This design was run with a modified .lib file in place of the original IHP SG13G2 PDK's. Gate delays, capacitances and power were changed (see the excerpt below), so these are not the results of the original IHP SG13G2. The PDK's .lef, .gds and wire RC files are unchanged.

<file path="src/rtl/ghash_digit_engine_if.sv">
// Handshake bundle between GCM block steering, the GHASH engine and the tag stage.
interface ghash_digit_engine_if;
    logic [127:0] h_in;
    logic         h_load;
    logic [127:0] in_blk;
    logic         in_valid;
    logic         in_last;
    logic         in_ready;
    logic [127:0] tag_out;
    logic         tag_valid;
    logic         tag_ready;
    logic         busy;

    modport master (
        output h_in, h_load, in_blk, in_valid, in_last, tag_ready,
        input  in_ready, tag_out, tag_valid, busy
    );

    modport slave (
        input  h_in, h_load, in_blk, in_valid, in_last, tag_ready,
        output in_ready, tag_out, tag_valid, busy
    );
endinterface

</file>
<file path="src/rtl/ghash_digit_engine.sv">
// GHASH accumulator: Y = (Y ^ X) * H in GF(2^128), DIGIT_BITS multiplicand bits per cycle.
module ghash_digit_engine #(
    parameter int DIGIT_BITS = 8
) (
    input  logic                 clk,
    input  logic                 reset,
    ghash_digit_engine_if.slave  bus
);
    localparam int BLK_BITS = 128;
    localparam int NDIG     = BLK_BITS / DIGIT_BITS;
    localparam int CW       = (NDIG > 1) ? $clog2(NDIG) : 1;
    localparam logic [CW-1:0]       LAST_CNT = CW'(NDIG - 1);
    localparam logic [BLK_BITS-1:0] R_POLY   = {8'he1, 120'd0};

    generate
        if (DIGIT_BITS != 1  && DIGIT_BITS != 2  && DIGIT_BITS != 4 &&
            DIGIT_BITS != 8  && DIGIT_BITS != 16 && DIGIT_BITS != 32 &&
            DIGIT_BITS != 64 && DIGIT_BITS != 128) begin : g_bad_digit
            $error("DIGIT_BITS must be a power of two from 1 to 128");
        end
    endgenerate

    typedef enum logic [1:0] {S_IDLE, S_MULT, S_TAG} state_t;

    state_t              r_state;
    state_t              w_state_nxt;
    logic [BLK_BITS-1:0] r_h;
    logic [BLK_BITS-1:0] r_y;
    logic [BLK_BITS-1:0] r_x;
    logic [BLK_BITS-1:0] r_z;
    logic [BLK_BITS-1:0] r_v;
    logic [BLK_BITS-1:0] r_tag;
    logic [CW-1:0]       r_cnt;
    logic                r_last;
    logic [BLK_BITS-1:0] w_z;
    logic [BLK_BITS-1:0] w_v;
    logic                w_accept;
    logic                w_final;

    assign w_accept = bus.in_valid && bus.in_ready;
    assign w_final  = (r_cnt == LAST_CNT);

    always_ff @(posedge clk) begin
        if (reset) r_state <= S_IDLE;
        else       r_state <= w_state_nxt;
    end

    always_comb begin
        w_state_nxt = r_state;
        if (bus.h_load) begin
            w_state_nxt = S_IDLE;
        end else begin
            unique case (r_state)
                S_IDLE: if (w_accept)      w_state_nxt = S_MULT;
                S_MULT: if (w_final)       w_state_nxt = r_last ? S_TAG : S_IDLE;
                S_TAG:  if (bus.tag_ready) w_state_nxt = S_IDLE;
                default:                   w_state_nxt = S_IDLE;
            endcase
        end
    end

    always_comb begin
        bus.in_ready  = (r_state == S_IDLE) && !bus.h_load;
        bus.tag_valid = (r_state == S_TAG);
        bus.busy      = (r_state != S_IDLE);
        bus.tag_out   = r_tag;
    end

    // X is shifted left each digit, so the current digit always sits in the top bits.
    always_comb begin
        w_z = r_z;
        w_v = r_v;
        for (int k = 0; k < DIGIT_BITS; k++) begin
            if (r_x[BLK_BITS-1-k]) w_z = w_z ^ w_v;
            w_v = w_v[0] ? ((w_v >> 1) ^ R_POLY) : (w_v >> 1);
        end
    end

    always_ff @(posedge clk) begin
        if (reset) begin
            r_h    <= '0;
            r_y    <= '0;
            r_x    <= '0;
            r_z    <= '0;
            r_v    <= '0;
            r_tag  <= '0;
            r_cnt  <= '0;
            r_last <= 1'b0;
        end else if (bus.h_load) begin
            r_h   <= bus.h_in;
            r_y   <= '0;
            r_cnt <= '0;
        end else begin
            unique case (r_state)
                S_IDLE: begin
                    if (w_accept) begin
                        r_x    <= r_y ^ bus.in_blk;
                        r_z    <= '0;
                        r_v    <= r_h;
                        r_last <= bus.in_last;
                        r_cnt  <= '0;
                    end
                end
                S_MULT: begin
                    r_z <= w_z;
                    r_v <= w_v;
                    r_x <= r_x << DIGIT_BITS;
                    if (w_final) begin
                        r_cnt <= '0;
                        r_y   <= w_z;
                        if (r_last) r_tag <= w_z;
                    end else begin
                        r_cnt <= r_cnt + 1'b1;
                    end
                end
                S_TAG: begin
                    if (bus.tag_ready) r_y <= '0;
                end
                default: ;
            endcase
        end
    end
endmodule

</file>
<file path="src/flat_wrapper.sv">
// flat-port wrapper written by rule: the top's interface ports become plain ports
module ghash_digit_engine_flat 
#(
    parameter int DIGIT_BITS = 8
)
  (clk, reset, bus_h_in, bus_h_load, bus_in_blk, bus_in_valid, bus_in_last, bus_tag_ready, bus_in_ready, bus_tag_out, bus_tag_valid, bus_busy);
  ghash_digit_engine_if bus_i ();
  input  logic clk;
  input  logic reset;
  input wire logic [$bits(bus_i.h_in)-1:0] bus_h_in;
  input wire logic [$bits(bus_i.h_load)-1:0] bus_h_load;
  input wire logic [$bits(bus_i.in_blk)-1:0] bus_in_blk;
  input wire logic [$bits(bus_i.in_valid)-1:0] bus_in_valid;
  input wire logic [$bits(bus_i.in_last)-1:0] bus_in_last;
  input wire logic [$bits(bus_i.tag_ready)-1:0] bus_tag_ready;
  output wire logic [$bits(bus_i.in_ready)-1:0] bus_in_ready;
  output wire logic [$bits(bus_i.tag_out)-1:0] bus_tag_out;
  output wire logic [$bits(bus_i.tag_valid)-1:0] bus_tag_valid;
  output wire logic [$bits(bus_i.busy)-1:0] bus_busy;
  assign bus_i.h_in = bus_h_in;
  assign bus_i.h_load = bus_h_load;
  assign bus_i.in_blk = bus_in_blk;
  assign bus_i.in_valid = bus_in_valid;
  assign bus_i.in_last = bus_in_last;
  assign bus_i.tag_ready = bus_tag_ready;
  assign bus_in_ready = bus_i.in_ready;
  assign bus_tag_out = bus_i.tag_out;
  assign bus_tag_valid = bus_i.tag_valid;
  assign bus_busy = bus_i.busy;
  ghash_digit_engine #(.DIGIT_BITS(DIGIT_BITS)) u_core (.clk(clk), .reset(reset), .bus(bus_i));
endmodule
</file>
<file path="config.mk">
export PLATFORM = ihp-sg13g2
export DESIGN_NAME = ghash_digit_engine_flat
export DESIGN_NICKNAME = d
export VERILOG_FILES = /design/src/rtl/ghash_digit_engine_if.sv /design/src/rtl/ghash_digit_engine.sv /design/src/flat_wrapper.sv
export SDC_FILE = /design/constraint.sdc
export NUM_CORES = 2
export LEC_CHECK = 0
export ABC_AREA = 0
export BUFFER_PORTS_ARGS = -buffer_cell sg13g2_buf_2
export CORE_ASPECT_RATIO = 2
export CORE_UTILIZATION = 42
export DETAILED_ROUTE_END_ITERATION = 7
export GPL_TIMING_DRIVEN = 0
export HOLD_SLACK_MARGIN = 0.1
export LIB_FILES = /design/modified/sg13g2_stdcell_typ_1p20V_25C.lib
export PLACE_DENSITY = 0.65
export SKIP_LAST_GASP = 1
export SYNTH_ARGS = -nofsm -noshare
export SYNTH_HDL_FRONTEND = slang
export SYNTH_SLANG_ARGS = --single-unit
</file>
<file path="constraint.sdc">
create_clock -name clk -period 1.6 [get_ports clk]
set_input_delay 0.16 -clock clk [delete_from_list [all_inputs] [get_ports clk]]
set_output_delay 0.16 -clock clk [all_outputs]
set_load 0.01 [all_outputs]
</file>
<file path="ihp-sg13g2_excerpts/config.mk">
# From ihp-sg13g2/config.mk (excerpt)
# The design's config.mk overrides what is set with ?=.
export DONT_USE_CELLS += \
sg13g2_lgcp_1 \
sg13g2_sighold \
sg13g2_slgcp_1 \
sg13g2_dfrbp_2
export IO_PLACER_V ?= Metal2
export IO_PLACER_H ?= Metal3
export CORE_MARGIN ?= 17.5
export PLACE_DENSITY ?= 0.65
export MIN_ROUTING_LAYER    ?= Metal2
export MAX_ROUTING_LAYER    ?= Metal5
</file>
<file path="ihp-sg13g2_excerpts/tech.lef">
# From ihp-sg13g2/lef/sg13g2_tech.lef (excerpt)
LAYER Metal1
  TYPE ROUTING ;
  DIRECTION HORIZONTAL ;
  PITCH 0.42 ;
  WIDTH 0.16 ;
END Metal1
LAYER Metal2
  TYPE ROUTING ;
  DIRECTION VERTICAL ;
  PITCH 0.48 ;
  WIDTH 0.20 ;
END Metal2
LAYER Metal3
  TYPE ROUTING ;
  DIRECTION HORIZONTAL ;
  PITCH 0.42 ;
  WIDTH 0.20 ;
END Metal3
LAYER Metal4
  TYPE ROUTING ;
  DIRECTION VERTICAL ;
  PITCH 0.48 ;
  WIDTH 0.20 ;
END Metal4
LAYER Metal5
  TYPE ROUTING ;
  DIRECTION HORIZONTAL ;
  PITCH 0.42 ;
  WIDTH 0.20 ;
END Metal5
# From ihp-sg13g2/lef/sg13g2_stdcell.lef (excerpt)
SITE CoreSite
  CLASS CORE ;
  SIZE 0.48 BY 3.78 ;
END CoreSite
</file>
<file path="ihp-sg13g2_excerpts/setRC.tcl">
# From ihp-sg13g2/setRC.tcl (excerpt)
# kohm/um and pF/um, for estimates until the routed wires are extracted.
set_layer_rc -layer Metal2 -resistance 2.53519E-03 -capacitance 1.69121E-04
set_layer_rc -layer Metal3 -resistance 1.54329E-03 -capacitance 1.82832E-04
set_layer_rc -layer Metal4 -resistance 6.31424E-04 -capacitance 1.66454E-04
set_layer_rc -layer Metal5 -resistance 6.84051E-04 -capacitance 8.57431E-05
set_wire_rc -signal -resistance 2.07259E-03 -capacitance 1.73072E-04
set_wire_rc -clock -resistance 2.48603E-03 -capacitance 1.44812E-04
</file>
<file path="ihp-sg13g2_excerpts/modified/cells.lib">
/* Modified .lib (not the original IHP SG13G2 values) */
/* An excerpt, not the whole library; the values are the modified ones that the flow read. Cells:
   for some kinds of gate, the type with the most total area after synthesis. Some cells of the
   worst setup path after synthesis are included. Delay tables are given for some arcs of that path,
   cut to the rows and columns near its slews and loads. The other tables are samples, cut to their
   first index points. Other cells, attributes and tables are omitted. */
/* /design/modified/sg13g2_stdcell_typ_1p20V_25C.lib (modified) */
library (sg13g2_stdcell_typ_1p20V_25C) {
  delay_model : table_lookup;
  capacitive_load_unit (1,pf);
  leakage_power_unit : "1pW";
  time_unit : "1ns";
  voltage_unit : "1V";
  input_threshold_pct_fall : 50;
  input_threshold_pct_rise : 50;
  nom_voltage : 1.2;
  output_threshold_pct_fall : 50;
  output_threshold_pct_rise : 50;
  slew_lower_threshold_pct_fall : 20;
  slew_lower_threshold_pct_rise : 20;
  slew_upper_threshold_pct_fall : 80;
  slew_upper_threshold_pct_rise : 80;
  power_lut_template (POWER_7x7ds1) {
    variable_1 : input_transition_time;
    variable_2 : total_output_net_capacitance;
  }
  lu_table_template (TIMING_DELAY_7x7ds1) {
    variable_1 : input_net_transition;
    variable_2 : total_output_net_capacitance;
  }
  power_lut_template (passive_POWER_7x1ds1) {
    variable_1 : input_transition_time;
  }
  cell (sg13g2_a21oi_1) {
    area : 9.072;
    cell_leakage_power : 161.413;
    pin (Y) {
      direction : "output";
      function : "!((A1*A2)+B1)";
      timing () {
        related_pin : "A1";
        timing_sense : negative_unate;
        timing_type : combinational;
        cell_rise (TIMING_DELAY_7x7ds1) {
          index_1 ("0.0186, 0.0966");
          index_2 ("0.001, 0.0234, 0.039");
          values ( \
            "0.0417501, 0.159046, 0.239175", \
            "0.0646565, 0.187934, 0.268441" \
          );
        }
      }
    }
    pin (A1) {
      direction : "input";
      capacitance : 0.00265225;
    }
    pin (A2) {
      direction : "input";
      capacitance : 0.00268355;
    }
    pin (B1) {
      direction : "input";
      capacitance : 0.0025329;
    }
  }
  cell (sg13g2_and4_1) {
    area : 14.5152;
    cell_leakage_power : 156.466;
    pin (X) {
      direction : "output";
      function : "(A*B*C*D)";
      timing () {
        related_pin : "D";
        timing_sense : positive_unate;
        timing_type : combinational;
        cell_rise (TIMING_DELAY_7x7ds1) {
          index_1 ("0.0186, 0.0966");
          index_2 ("0.001, 0.0234");
          values ( \
            "0.110339, 0.175787", \
            "0.132419, 0.19817" \
          );
        }
      }
    }
    pin (A) {
      direction : "input";
      capacitance : 0.00220389;
    }
    pin (B) {
      direction : "input";
      capacitance : 0.00232108;
    }
    pin (C) {
      direction : "input";
      capacitance : 0.00231681;
    }
    pin (D) {
      direction : "input";
      capacitance : 0.00232421;
    }
  }
  cell (sg13g2_buf_8) {
    area : 23.5872;
    cell_leakage_power : 886.643;
    pin (X) {
      direction : "output";
      function : "A";
      timing () {
        related_pin : "A";
        timing_sense : positive_unate;
        timing_type : combinational;
        cell_rise (TIMING_DELAY_7x7ds1) {
          index_1 ("0.0186, 0.0966");
          index_2 ("0.001, 0.1872");
          values ( \
            "0.075425, 0.17376", \
            "0.126466, 0.226388" \
          );
        }
      }
    }
    pin (A) {
      direction : "input";
      capacitance : 0.00848012;
    }
  }
  cell (sg13g2_dfrbpq_1) {
    area : 48.9888;
    cell_leakage_power : 709.617;
    pin (Q) {
      direction : "output";
      function : "IQ";
      timing () {
        related_pin : "CLK";
        timing_sense : non_unate;
        timing_type : rising_edge;
        cell_rise (TIMING_DELAY_7x7ds1) {
          index_1 ("0.0186, 0.0966");
          index_2 ("0.001, 0.0234");
          values ( \
            "0.132865, 0.188323", \
            "0.164801, 0.220747" \
          );
        }
      }
    }
    pin (CLK) {
      direction : "input";
      capacitance : 0.00276968;
      internal_power () {
        rise_power (passive_POWER_7x1ds1) {
          index_1 ("0.0186, 0.0966, 0.174");
          values ( \
            "0.00983165, 0.00948784, 0.00951134" \
          );
        }
      }
    }
    pin (D) {
      direction : "input";
      capacitance : 0.00141962;
    }
    pin (RESET_B) {
      direction : "input";
      capacitance : 0.00508666;
    }
    ff (IQ,IQN) {
      clear : "RESET_B'";
      clocked_on : "CLK";
      next_state : "D";
    }
  }
  cell (sg13g2_inv_1) {
    area : 5.4432;
    cell_leakage_power : 50.4026;
    pin (Y) {
      direction : "output";
      function : "!(A)";
      timing () {
        related_pin : "A";
        timing_sense : negative_unate;
        timing_type : combinational;
        cell_rise (TIMING_DELAY_7x7ds1) {
          index_1 ("0.0186, 0.0966, 0.174");
          index_2 ("0.001, 0.0234");
          values ( \
            "0.01748, 0.0721624", \
            "0.0338584, 0.108272", \
            "0.0420404, 0.136876" \
          );
        }
      }
    }
    pin (A) {
      direction : "input";
      capacitance : 0.00197854;
    }
  }
  cell (sg13g2_mux2_1) {
    area : 18.144;
    cell_leakage_power : 310.387;
    pin (X) {
      direction : "output";
      function : "(!S*A0)+(S*A1)";
      timing () {
        related_pin : "A0";
        timing_sense : positive_unate;
        timing_type : combinational;
        cell_rise (TIMING_DELAY_7x7ds1) {
          index_1 ("0.0186, 0.0966, 0.174");
          index_2 ("0.001, 0.0234");
          values ( \
            "0.0629876, 0.119291", \
            "0.0913016, 0.14787", \
            "0.110569, 0.16785" \
          );
        }
      }
    }
    pin (A0) {
      direction : "input";
      capacitance : 0.00236347;
    }
    pin (A1) {
      direction : "input";
      capacitance : 0.00245192;
    }
    pin (S) {
      direction : "input";
      capacitance : 0.00429276;
    }
  }
  cell (sg13g2_nand2_1) {
    area : 7.2576;
    cell_leakage_power : 83.683;
    pin (Y) {
      direction : "output";
      function : "!(A*B)";
      internal_power () {
        related_pin : "B";
        rise_power (POWER_7x7ds1) {
          index_1 ("0.0186, 0.0966, 0.174");
          index_2 ("0.001, 0.0234");
          values ( \
            "0.00230178, 0.00247588", \
            "0.00212177, 0.00231524", \
            "0.00225905, 0.00224248" \
          );
        }
      }
    }
    pin (A) {
      direction : "input";
      capacitance : 0.00288593;
    }
    pin (B) {
      direction : "input";
      capacitance : 0.00297812;
    }
  }
  cell (sg13g2_nand2_2) {
    area : 10.8864;
    pin (Y) {
      direction : "output";
      function : "!(A*B)";
      timing () {
        related_pin : "B";
        timing_sense : negative_unate;
        timing_type : combinational;
        cell_fall (TIMING_DELAY_7x7ds1) {
          index_1 ("0.0186, 0.0966");
          index_2 ("0.001, 0.0468");
          values ( \
            "0.0452787, 0.1798", \
            "0.0774299, 0.229707" \
          );
        }
      }
    }
    pin (A) {
      direction : "input";
      capacitance : 0.00559162;
    }
    pin (B) {
      direction : "input";
      capacitance : 0.00571313;
    }
  }
  cell (sg13g2_nor2_1) {
    area : 7.2576;
    cell_leakage_power : 69.6557;
    pin (Y) {
      direction : "output";
      function : "!(A+B)";
    }
    pin (A) {
      direction : "input";
      capacitance : 0.00279743;
    }
    pin (B) {
      direction : "input";
      capacitance : 0.00268554;
    }
  }
  cell (sg13g2_nor2_2) {
    area : 10.8864;
    pin (Y) {
      direction : "output";
      function : "!(A+B)";
      timing () {
        related_pin : "B";
        timing_sense : negative_unate;
        timing_type : combinational;
        cell_rise (TIMING_DELAY_7x7ds1) {
          index_1 ("0.0186, 0.0966");
          index_2 ("0.001, 0.0234");
          values ( \
            "0.0229851, 0.0734947", \
            "0.0381728, 0.0985991" \
          );
        }
      }
    }
    pin (A) {
      direction : "input";
      capacitance : 0.00533905;
    }
    pin (B) {
      direction : "input";
      capacitance : 0.00515597;
    }
  }
  cell (sg13g2_o21ai_1) {
    area : 9.072;
    cell_leakage_power : 158.3;
    pin (Y) {
      direction : "output";
      function : "!((A1+A2)*B1)";
      timing () {
        related_pin : "A1";
        timing_sense : negative_unate;
        timing_type : combinational;
        cell_rise (TIMING_DELAY_7x7ds1) {
          index_1 ("0.0186, 0.0966");
          index_2 ("0.001, 0.0234, 0.039");
          values ( \
            "0.0594889, 0.199028, 0.294576", \
            "0.08486, 0.227868, 0.323668" \
          );
        }
      }
    }
    pin (A1) {
      direction : "input";
      capacitance : 0.00330412;
    }
    pin (A2) {
      direction : "input";
      capacitance : 0.00327379;
    }
    pin (B1) {
      direction : "input";
      capacitance : 0.00314544;
    }
  }
  cell (sg13g2_or3_1) {
    area : 12.7008;
    cell_leakage_power : 146.308;
    pin (X) {
      direction : "output";
      function : "(A+B+C)";
      timing () {
        related_pin : "A";
        timing_sense : positive_unate;
        timing_type : combinational;
        cell_rise (TIMING_DELAY_7x7ds1) {
          index_1 ("0.0186, 0.0966");
          index_2 ("0.001, 0.0234, 0.039");
          values ( \
            "0.0471262, 0.0965038, 0.128412", \
            "0.0769727, 0.126638, 0.158517" \
          );
        }
      }
    }
    pin (A) {
      direction : "input";
      capacitance : 0.00223104;
    }
    pin (B) {
      direction : "input";
      capacitance : 0.00217376;
    }
    pin (C) {
      direction : "input";
      capacitance : 0.00206665;
    }
  }
  cell (sg13g2_tiehi) {
    area : 7.2576;
    cell_leakage_power : 47.6142;
    pin (L_HI) {
      direction : "output";
      function : "1";
    }
  }
  cell (sg13g2_xnor2_1) {
    area : 14.5152;
    cell_leakage_power : 202.558;
    pin (Y) {
      direction : "output";
      function : "!(A^B)";
      timing () {
        related_pin : "A";
        timing_sense : non_unate;
        timing_type : combinational;
        cell_rise (TIMING_DELAY_7x7ds1) {
          index_1 ("0.0186, 0.0966, 0.174");
          index_2 ("0.001, 0.0234");
          values ( \
            "0.042429, 0.145404", \
            "0.0639115, 0.170495", \
            "0.0772568, 0.192166" \
          );
        }
      }
      internal_power () {
        related_pin : "B";
        rise_power (POWER_7x7ds1) {
          index_1 ("0.0186, 0.0966, 0.174");
          index_2 ("0.001, 0.0234, 0.039");
          values ( \
            "0.0120911, 0.0120408, 0.0117665", \
            "0.0115786, 0.0118182, 0.01176", \
            "0.011587, 0.0118394, 0.0117558" \
          );
        }
      }
    }
    pin (A) {
      direction : "input";
      capacitance : 0.00489096;
    }
    pin (B) {
      direction : "input";
      capacitance : 0.00442683;
    }
  }
}
</file>
(results with the modified .lib)
== Yosys cells after proc, flatten, opt, wreduce, memory -nomap -nowiden ==
Index checks and enable logic that the tools add are counted.
Cells by class
  bitwise logic cells: 18
  reductions and logical operators: 14
  multiplexer cells: 33
  shifts and indexed selects: 0
  $lt $le $gt $ge: 0
  multipliers: 0
  div/mod/pow operators: 0
  $add $sub $neg: 1
  equal/unequal tests: 6
Operators with widths (number)
  two-way mux 128 bit: 21
  bitwise XOR 128 bit: 9
  one-hot mux 128 bit (2 select lines): 4
  NOT 3 -> 4 bit: 8
  AND reduction 3 bit: 4
  two-way mux 2 bit: 4
  two-way mux 4 bit: 2
  one-hot mux 4 bit (2 select lines): 1
  one-hot mux 2 bit (3 select lines): 1
  nonzero test 2 bit: 3
  adder 4 x 1 -> 4 bit, second input constant: 1
  == test 4 bit, second input constant: 1
  != test 2 x 1 -> 1 bit, second input constant: 2
  AND reduction 4 bit: 1
  == test 2 x 1 -> 1 bit, second input constant: 1
  == test 2 bit, second input constant: 1
  logical AND 1 bit: 2
  zero test 2 bit: 1
  != test 2 bit, second input constant: 1
  AND reduction 2 bit: 1
  OR reduction 2 bit: 1
  zero test 1 bit: 1
  NOT 1 bit: 1
Storage, ports and cells
  output and inout bits: 131
  bits in latches: 0
  logic and storage cells: 81
  bits in writable memories: 0
  memory bits (read-only): 0
  memories: 0
  input bits: 262
  register bits after elaboration: 775

== Longest topological paths before layout ==
  depth after elaboration: 18
  depth in mapped cells: 11
  gate-level depth less buffers: 7

== Worst setup path before layout ==
OpenSTA, ideal clock, no wires.
  path type: register to register
  from: register u_core.r_state[0]
  to: register u_core.r_tag[32], in the netlist u_core.bus.tag_out[32]
  data arrival time: 1223 ps
  path buffers: 6
  library setup time: 107 ps
  required time: 1493 ps
  path slack: 270 ps
  period minus slack after synthesis: 1330 ps
  cell stages (with the launch flop): 12
  path through: dfrbpq_1 -> buf_8 -> nand2_2 -> buf_8 -> nor2_2 -> buf_8 -> and4_1 -> buf_8 -> buf_16 -> buf_16 -> nand2_2 -> a21oi_1
On the way
  longest elaborated chain between the ends: 2
RTL lines
  start, declared: line ghash_digit_engine.sv:25  | state_t r_state;
  start signal, assigned: line ghash_digit_engine.sv:45  | else r_state <= w_state_nxt;
  == test 2 x 1 -> 1 bit: line ghash_digit_engine.sv:94  | unique case (r_state)
  AND reduction 4 bit (no source line)
  end signal, assigned: line ghash_digit_engine.sv:111  | if (r_last) r_tag <= w_z;
  end, declared: line ghash_digit_engine.sv:32  | logic [BLK_BITS-1:0] r_tag;
Every way passes these cells.
A chain may end at the register's enable or synchronous reset.

== Worst setup path in the final report ==
  from: register u_core.r_x[121]
  to: register u_core.r_y[46]
On the way
  longest elaborated chain between the ends: 5
RTL lines
  start, declared: line ghash_digit_engine.sv:29  | logic [BLK_BITS-1:0] r_x;
  start signal, assigned: line ghash_digit_engine.sv:97  | r_x <= r_y ^ bus.in_blk;
  start signal, assigned: line ghash_digit_engine.sv:107  | r_x <= r_x << DIGIT_BITS;
  two-way mux 128 bit *: line ghash_digit_engine.sv:74  | if (r_x[BLK_BITS-1-k]) w_z = w_z ^ w_v;
  bitwise XOR 128 bit: line ghash_digit_engine.sv:74
  two-way mux 128 bit *: line ghash_digit_engine.sv:74
  two-way mux 128 bit *: line ghash_digit_engine.sv:108  | if (w_final) begin
  one-hot mux 128 bit (2 select lines) *: line ghash_digit_engine.sv:94
  end signal, assigned: line ghash_digit_engine.sv:110  | r_y <= w_z;
  end, declared: line ghash_digit_engine.sv:28  | logic [BLK_BITS-1:0] r_y;
Mark *: on every way between the ends. The rest lies on a longest branch, timed or not. The select of a mux whose other input is x is not followed.

== Use of the excerpt's cells after synthesis ==
Instances and area
  dfrbpq_1: number 775, area 37966.3 um^2
  nand2_1: number 1910, area 13862.0 um^2
  xnor2_1: number 894, area 12976.6 um^2
  a21oi_1: number 629, area 5706.3 um^2
  nor2_1: number 391, area 2837.7 um^2
  buf_8: number 76, area 1792.6 um^2
  o21ai_1: number 145, area 1315.4 um^2
  nand2_2: number 83, area 903.6 um^2
  mux2_1: number 6, area 108.9 um^2
  inv_1: number 8, area 43.5 um^2
  or3_1: number 3, area 38.1 um^2
  nor2_2: number 3, area 32.7 um^2
  and4_1: number 1, area 14.5 um^2
  tiehi: number 1, area 7.3 um^2
  types not in the excerpt (17): number 1265, area 14418.5 um^2
  total: number 6190, area 92024.0 um^2

== Cell delays on the worst setup path before layout ==
OpenSTA, ideal clock, no wires.
Start of the path
  path type: register to register
  launch clock arrival: 0.0000 ns
Arc by arc
  dfrbpq_1: pins CLK to Q, edge in and out rise to rise, input transition 0.0000 ns, fanout 1, output load 0.0086 pF, arc delay 0.1441 ns
  buf_8: pins A to X, edge in and out rise to rise, input transition 0.0394 ns, fanout 5, output load 0.0162 pF, arc delay 0.0972 ns
  nand2_2: pins B to Y, edge in and out rise to fall, input transition 0.0306 ns, fanout 1, output load 0.0083 pF, arc delay 0.0722 ns
  buf_8: pins A to X, edge in and out fall to fall, input transition 0.0569 ns, fanout 7, output load 0.0334 pF, arc delay 0.1252 ns
  nor2_2: pins B to Y, edge in and out fall to rise, input transition 0.0394 ns, fanout 2, output load 0.0117 pF, arc delay 0.0525 ns
  buf_8: pins A to X, edge in and out rise to rise, input transition 0.0510 ns, fanout 8, output load 0.0207 pF, arc delay 0.1071 ns
  and4_1: pins D to X, edge in and out rise to rise, input transition 0.0342 ns, fanout 1, output load 0.0086 pF, arc delay 0.1370 ns
  buf_8: pins A to X, edge in and out rise to rise, input transition 0.0481 ns, fanout 7, output load 0.0660 pF, arc delay 0.1293 ns
  buf_16: pins A to X, edge in and out rise to rise, input transition 0.0632 ns, fanout 9, output load 0.1262 pF, arc delay 0.1384 ns
  buf_16: pins A to X, edge in and out rise to rise, input transition 0.0628 ns, fanout 10, output load 0.0568 pF, arc delay 0.1194 ns
  nand2_2: pins A to Y, edge in and out rise to fall, input transition 0.0404 ns, fanout 1, output load 0.0027 pF, arc delay 0.0506 ns
  a21oi_1: pins A1 to Y, edge in and out fall to rise, input transition 0.0401 ns, fanout 1, output load 0.0014 pF, arc delay 0.0502 ns
End of the path
  data arrival time: 1.2233 ns
  required time: 1.4932 ns
  path slack: 0.2699 ns

(results with the modified .lib)
==> implementation parameters <==
Parameter                              Value

Run status
  Status    complete, but fails checks
  Violations in the final reports    fanout limit, setup timing

Timing
  Final period utilization    111%
  Final Worst Setup Slack    -0.182 ns
  Count of pins over their slew limit    0
  Worst clock skew on the final layout    0.0379 ns
  Slew of the pin with the lowest slew margin    0.504 ns
  Final setup fails    265
  Upper clock frequency limit    between 500 and 600 MHz
  Final-report hold violation count    0
  Max-fanout violation count    3
  Setup repair after global routing missed its margin    yes
  Min Clock Period, post-route    approximately 1.8 ns
  Relative slew margins    79.9%

Placement
  Gpl congestion    0.549
  Half-perimeter wire length of the detailed placement result    227,000 um
  Number of placed cells counting well taps    approximately 7,900
  Number of buffers inserted by port buffering    390
  Placement-stage cell area    105,000 sq um

Global routing
  Metal3 track demand over resource    roughly 18%
  Maximum number of pins on one net before global-route repair    17
  Grt peak-use layer    Metal2
  GRT Util Overall    around 14%
  Wire length of the first global-routing pass    394,000 um
  Via count of the first global-routing pass    roughly 48,000
  Metal4 global-route usage    3.07%
  Number of antenna violations at the first check in global routing    2
  Overflow left after global routing    0
  Metal2 layer usage reported by global route    36.0%

Floorplan
  Number of rows in the core area    between 150 and 200
  Die Height    about 700 um
  Number of tap cells inserted    0
  Core Region    between 200,000 and 250,000 sq um
  Top-Level Pins    393
  Initial Utilization    ~42%
  Die W    366 um
  Area enclosed by the die boundary    255,000 sq um

Route
  Detailed-route wire length per cell    ~34 um
  Detailed Routing Iterations Pass 1    7
  Iteration-0 DRC Markers    4,346
  DRC errors left    0
  Vias post-DR    49,900
  Remaining number of nets flagged by the antenna check after routing    0
  Aggregate routed wire length    roughly 280,000 um
  Via-to-Cell Ratio    5.93

Critical path
  Highest fanout seen on the critical path    8
  Critical path class    reg2reg
  CP required    a little over 2 ns
  CP Data Arrival Time    around 2.2 ns
  Worst setup path start    u_core.r_x[121]$_SDFFE_PP0P_
  Critical register-to-register path endpoint    u_core.r_y[46]$_SDFFE_PP0P_
  Kind of start point of the critical path    flip-flop
  Cell depth of the worst flop-to-flop path    14
  Flop-to-flop setup slack    -0.18 ns
  Startpoint of the worst-slack reg-to-reg timing path    u_core.r_x[121]$_SDFFE_PP0P_
  Type of element capturing the critical path    flip-flop
  Crit path to    u_core.r_y[46]$_SDFFE_PP0P_

CTS
  Clock Latency Late Sink    0.56 ns
  Clock tree root buffer cell    sg13g2_buf_16
  Number of levels the H-tree was split into    4
  Number of buffers inserted during clock tree synthesis    114
  Number of buffers between clock root and the deepest sink    3
  Clock-pin transition on the worst setup and hold timing paths    0.04 ns
  TritonCTS clock tree    built
  Sink Count    slightly below 800

Worst hold path
  Hold path cells    6
  Worst min-delay path category    in2reg

Cells and area
  Number of filler cells placed in the layout    11,900
  Fin area    about 120,000 sq um
  Total number of nets in the final design    8,648
  Fraction of final layout cells with drive strength greater than 1    18.1%
  Synth-to-Final Area Change    33.9%
  Count of non-filler cells in the finished layout    8,405

Yosys
  Sequential area share after synthesis    41.3%
  Warnings, synthesis    1
  Post-Syn Area per Cell    ~15 sq um
  Main synth FF type    sg13g2_dfrbpq_1
  Gate count of the mapped netlist    a little over 6,000
  Register bit total from synthesis    775
  Distinct cell type count after synthesis    31
  Area of the mapped netlist    92,000 sq um

Power
  Tot Pwr    47.6 mW
  Leakage Power    6320 nW
  Power density over the cells    386 nW/um^2
  Worst VDD drop    25.1 mV

Run
  Count of maximum capacitance violations    0
## cells in the final DEF (no fill, tap or decap), types with 132 or more instances in the layout
master and count:
sg13g2_nand2_1 1727, sg13g2_xnor2_1 894, sg13g2_tiehi 775, sg13g2_dfrbpq_1 763, sg13g2_buf_2 619, sg13g2_buf_1 588, sg13g2_a21oi_1 576, sg13g2_nor2_1 390
sg13g2_xor2_1 277, sg13g2_dlygate4sd3_1 268, sg13g2_nand2_2 266, sg13g2_buf_16 262, sg13g2_a22oi_1 254, sg13g2_buf_8 166, sg13g2_o21ai_1 145, sg13g2_nand2b_1 134
sg13g2_buf_4 132
## worst min-delay path by stage
stage,startpoint,end
after floorplan,u_core.r_y[100]$_SDFFE_PP0P_,u_core.r_y[100]$_SDFFE_PP0P_
after global placement,u_core.r_y[11]$_SDFFE_PP0P_,u_core.r_y[11]$_SDFFE_PP0P_
after detailed placement,u_core.r_y[117]$_SDFFE_PP0P_,u_core.r_y[117]$_SDFFE_PP0P_
after CTS,bus_in_valid,u_core.r_cnt[2]$_SDFFE_PP0P_
after global routing,bus_in_valid,u_core.r_cnt[3]$_SDFFE_PP0P_
final,bus_in_valid,u_core.r_cnt[3]$_SDFFE_PP0P_
## where the power goes
part           switching [mW]  total (mW)  internal [mW]
combinational            2.14        4.22           2.08
clock                    6.29        19.6           13.3
sequential              0.139        23.8           23.7
total                    8.57        47.6           39.0
## synth_stat cells (76+ instances only)
library cell | number | area share (%)
sg13g2_a21oi_1 | 629 | 6.2
sg13g2_a22oi_1 | 254 | 3.0
sg13g2_buf_1 | 227 | 1.8
sg13g2_buf_2 | 159 | 1.6
sg13g2_buf_4 | 119 | 1.9
sg13g2_buf_8 | 76 | 1.9
sg13g2_dfrbpq_1 | 775 | 41
sg13g2_nand2_1 | 1910 | 15
sg13g2_nand2_2 | 83 | 0.98
sg13g2_nand2b_1 | 134 | 1.3
sg13g2_nor2_1 | 391 | 3.1
sg13g2_o21ai_1 | 145 | 1.4
sg13g2_xnor2_1 | 894 | 14
sg13g2_xor2_1 | 277 | 4.4
## worst max-delay path: stages (launching register included)
cell	delay [ns]
sg13g2_dfrbpq_2	0.17
sg13g2_buf_16	0.11
sg13g2_buf_1	0.13
sg13g2_buf_8	0.12
sg13g2_buf_8	0.10
sg13g2_buf_16	0.10
sg13g2_buf_16	0.10
sg13g2_nand2_1	0.10
sg13g2_xnor2_1	0.10
sg13g2_xnor2_1	0.09
sg13g2_xnor2_1	0.08
sg13g2_xnor2_1	0.18
sg13g2_buf_1	0.16
sg13g2_a22oi_1	0.06
sg13g2_nor2_1	0.05
## kinds of logic after synthesis
group	count (synthesis)	share of synthesized area, %
compound gates	1029	10.6
xor+xnor	1171	18.5
buf+inv	607	8.12
flops	775	41.3
mux	6	0.118
other cells	1	0.00789
simple gates	2601	21.4
## layer usage
layer | wire, um | share of wire (%)
Metal2 | 145000 | 51
Metal3 | 104000 | 37
Metal4 | 33200 | 12
Metal5 | 140 | 0.050
## state kept, by name, indices dropped and copies added (netlist names)
signal / count
u_core.bus.tag_out: 128
u_core.r_cnt: 4
u_core.r_h: 128
u_core.r_last: 1
u_core.r_state: 2
u_core.r_v: 128
u_core.r_x: 128
u_core.r_y: 128
u_core.r_z: 128
## final cells by class
type	instances	area, sq um	area share, %
multi-input combinational	4807	47600	38.6
sequential	775	38000	30.8
timing repair buffer	1330	17500	14.2
buffer	575	8630	7.00
clock buffer	130	5860	4.76
tie	775	5620	4.56
inverter	8	49.0	0.0398
antenna	5	27.2	0.0221
## through the flow
stage / utilization [%] / worst slack (ns) / hold slack [ns] / setup TNS (ns)
detailed placement: 48.2 / -1.95 / 0.248 / -510.70
global route: 56.6 / -0.339 / 0.140 / -62.40
finish: 56.6 / -0.182 / 0.238 / -14.13
global placement: 46.5 / -0.395 / 0.245 / -32.24
CTS: 55.1 / -0.250 / 0.102 / -39.87
floorplan: - / 0.270 / 0.238 / 0
## repair_timing
item | CTS | global route
gates resized for setup | 551 | 431
setup endpoints to repair | 617 | 573
pin swaps | 192 | 290
hold buffers | 267 | 1
hold endpoints to repair | 285 | 2
setup buffers | 86 | 73
Power figures use the tool's default switching activity.
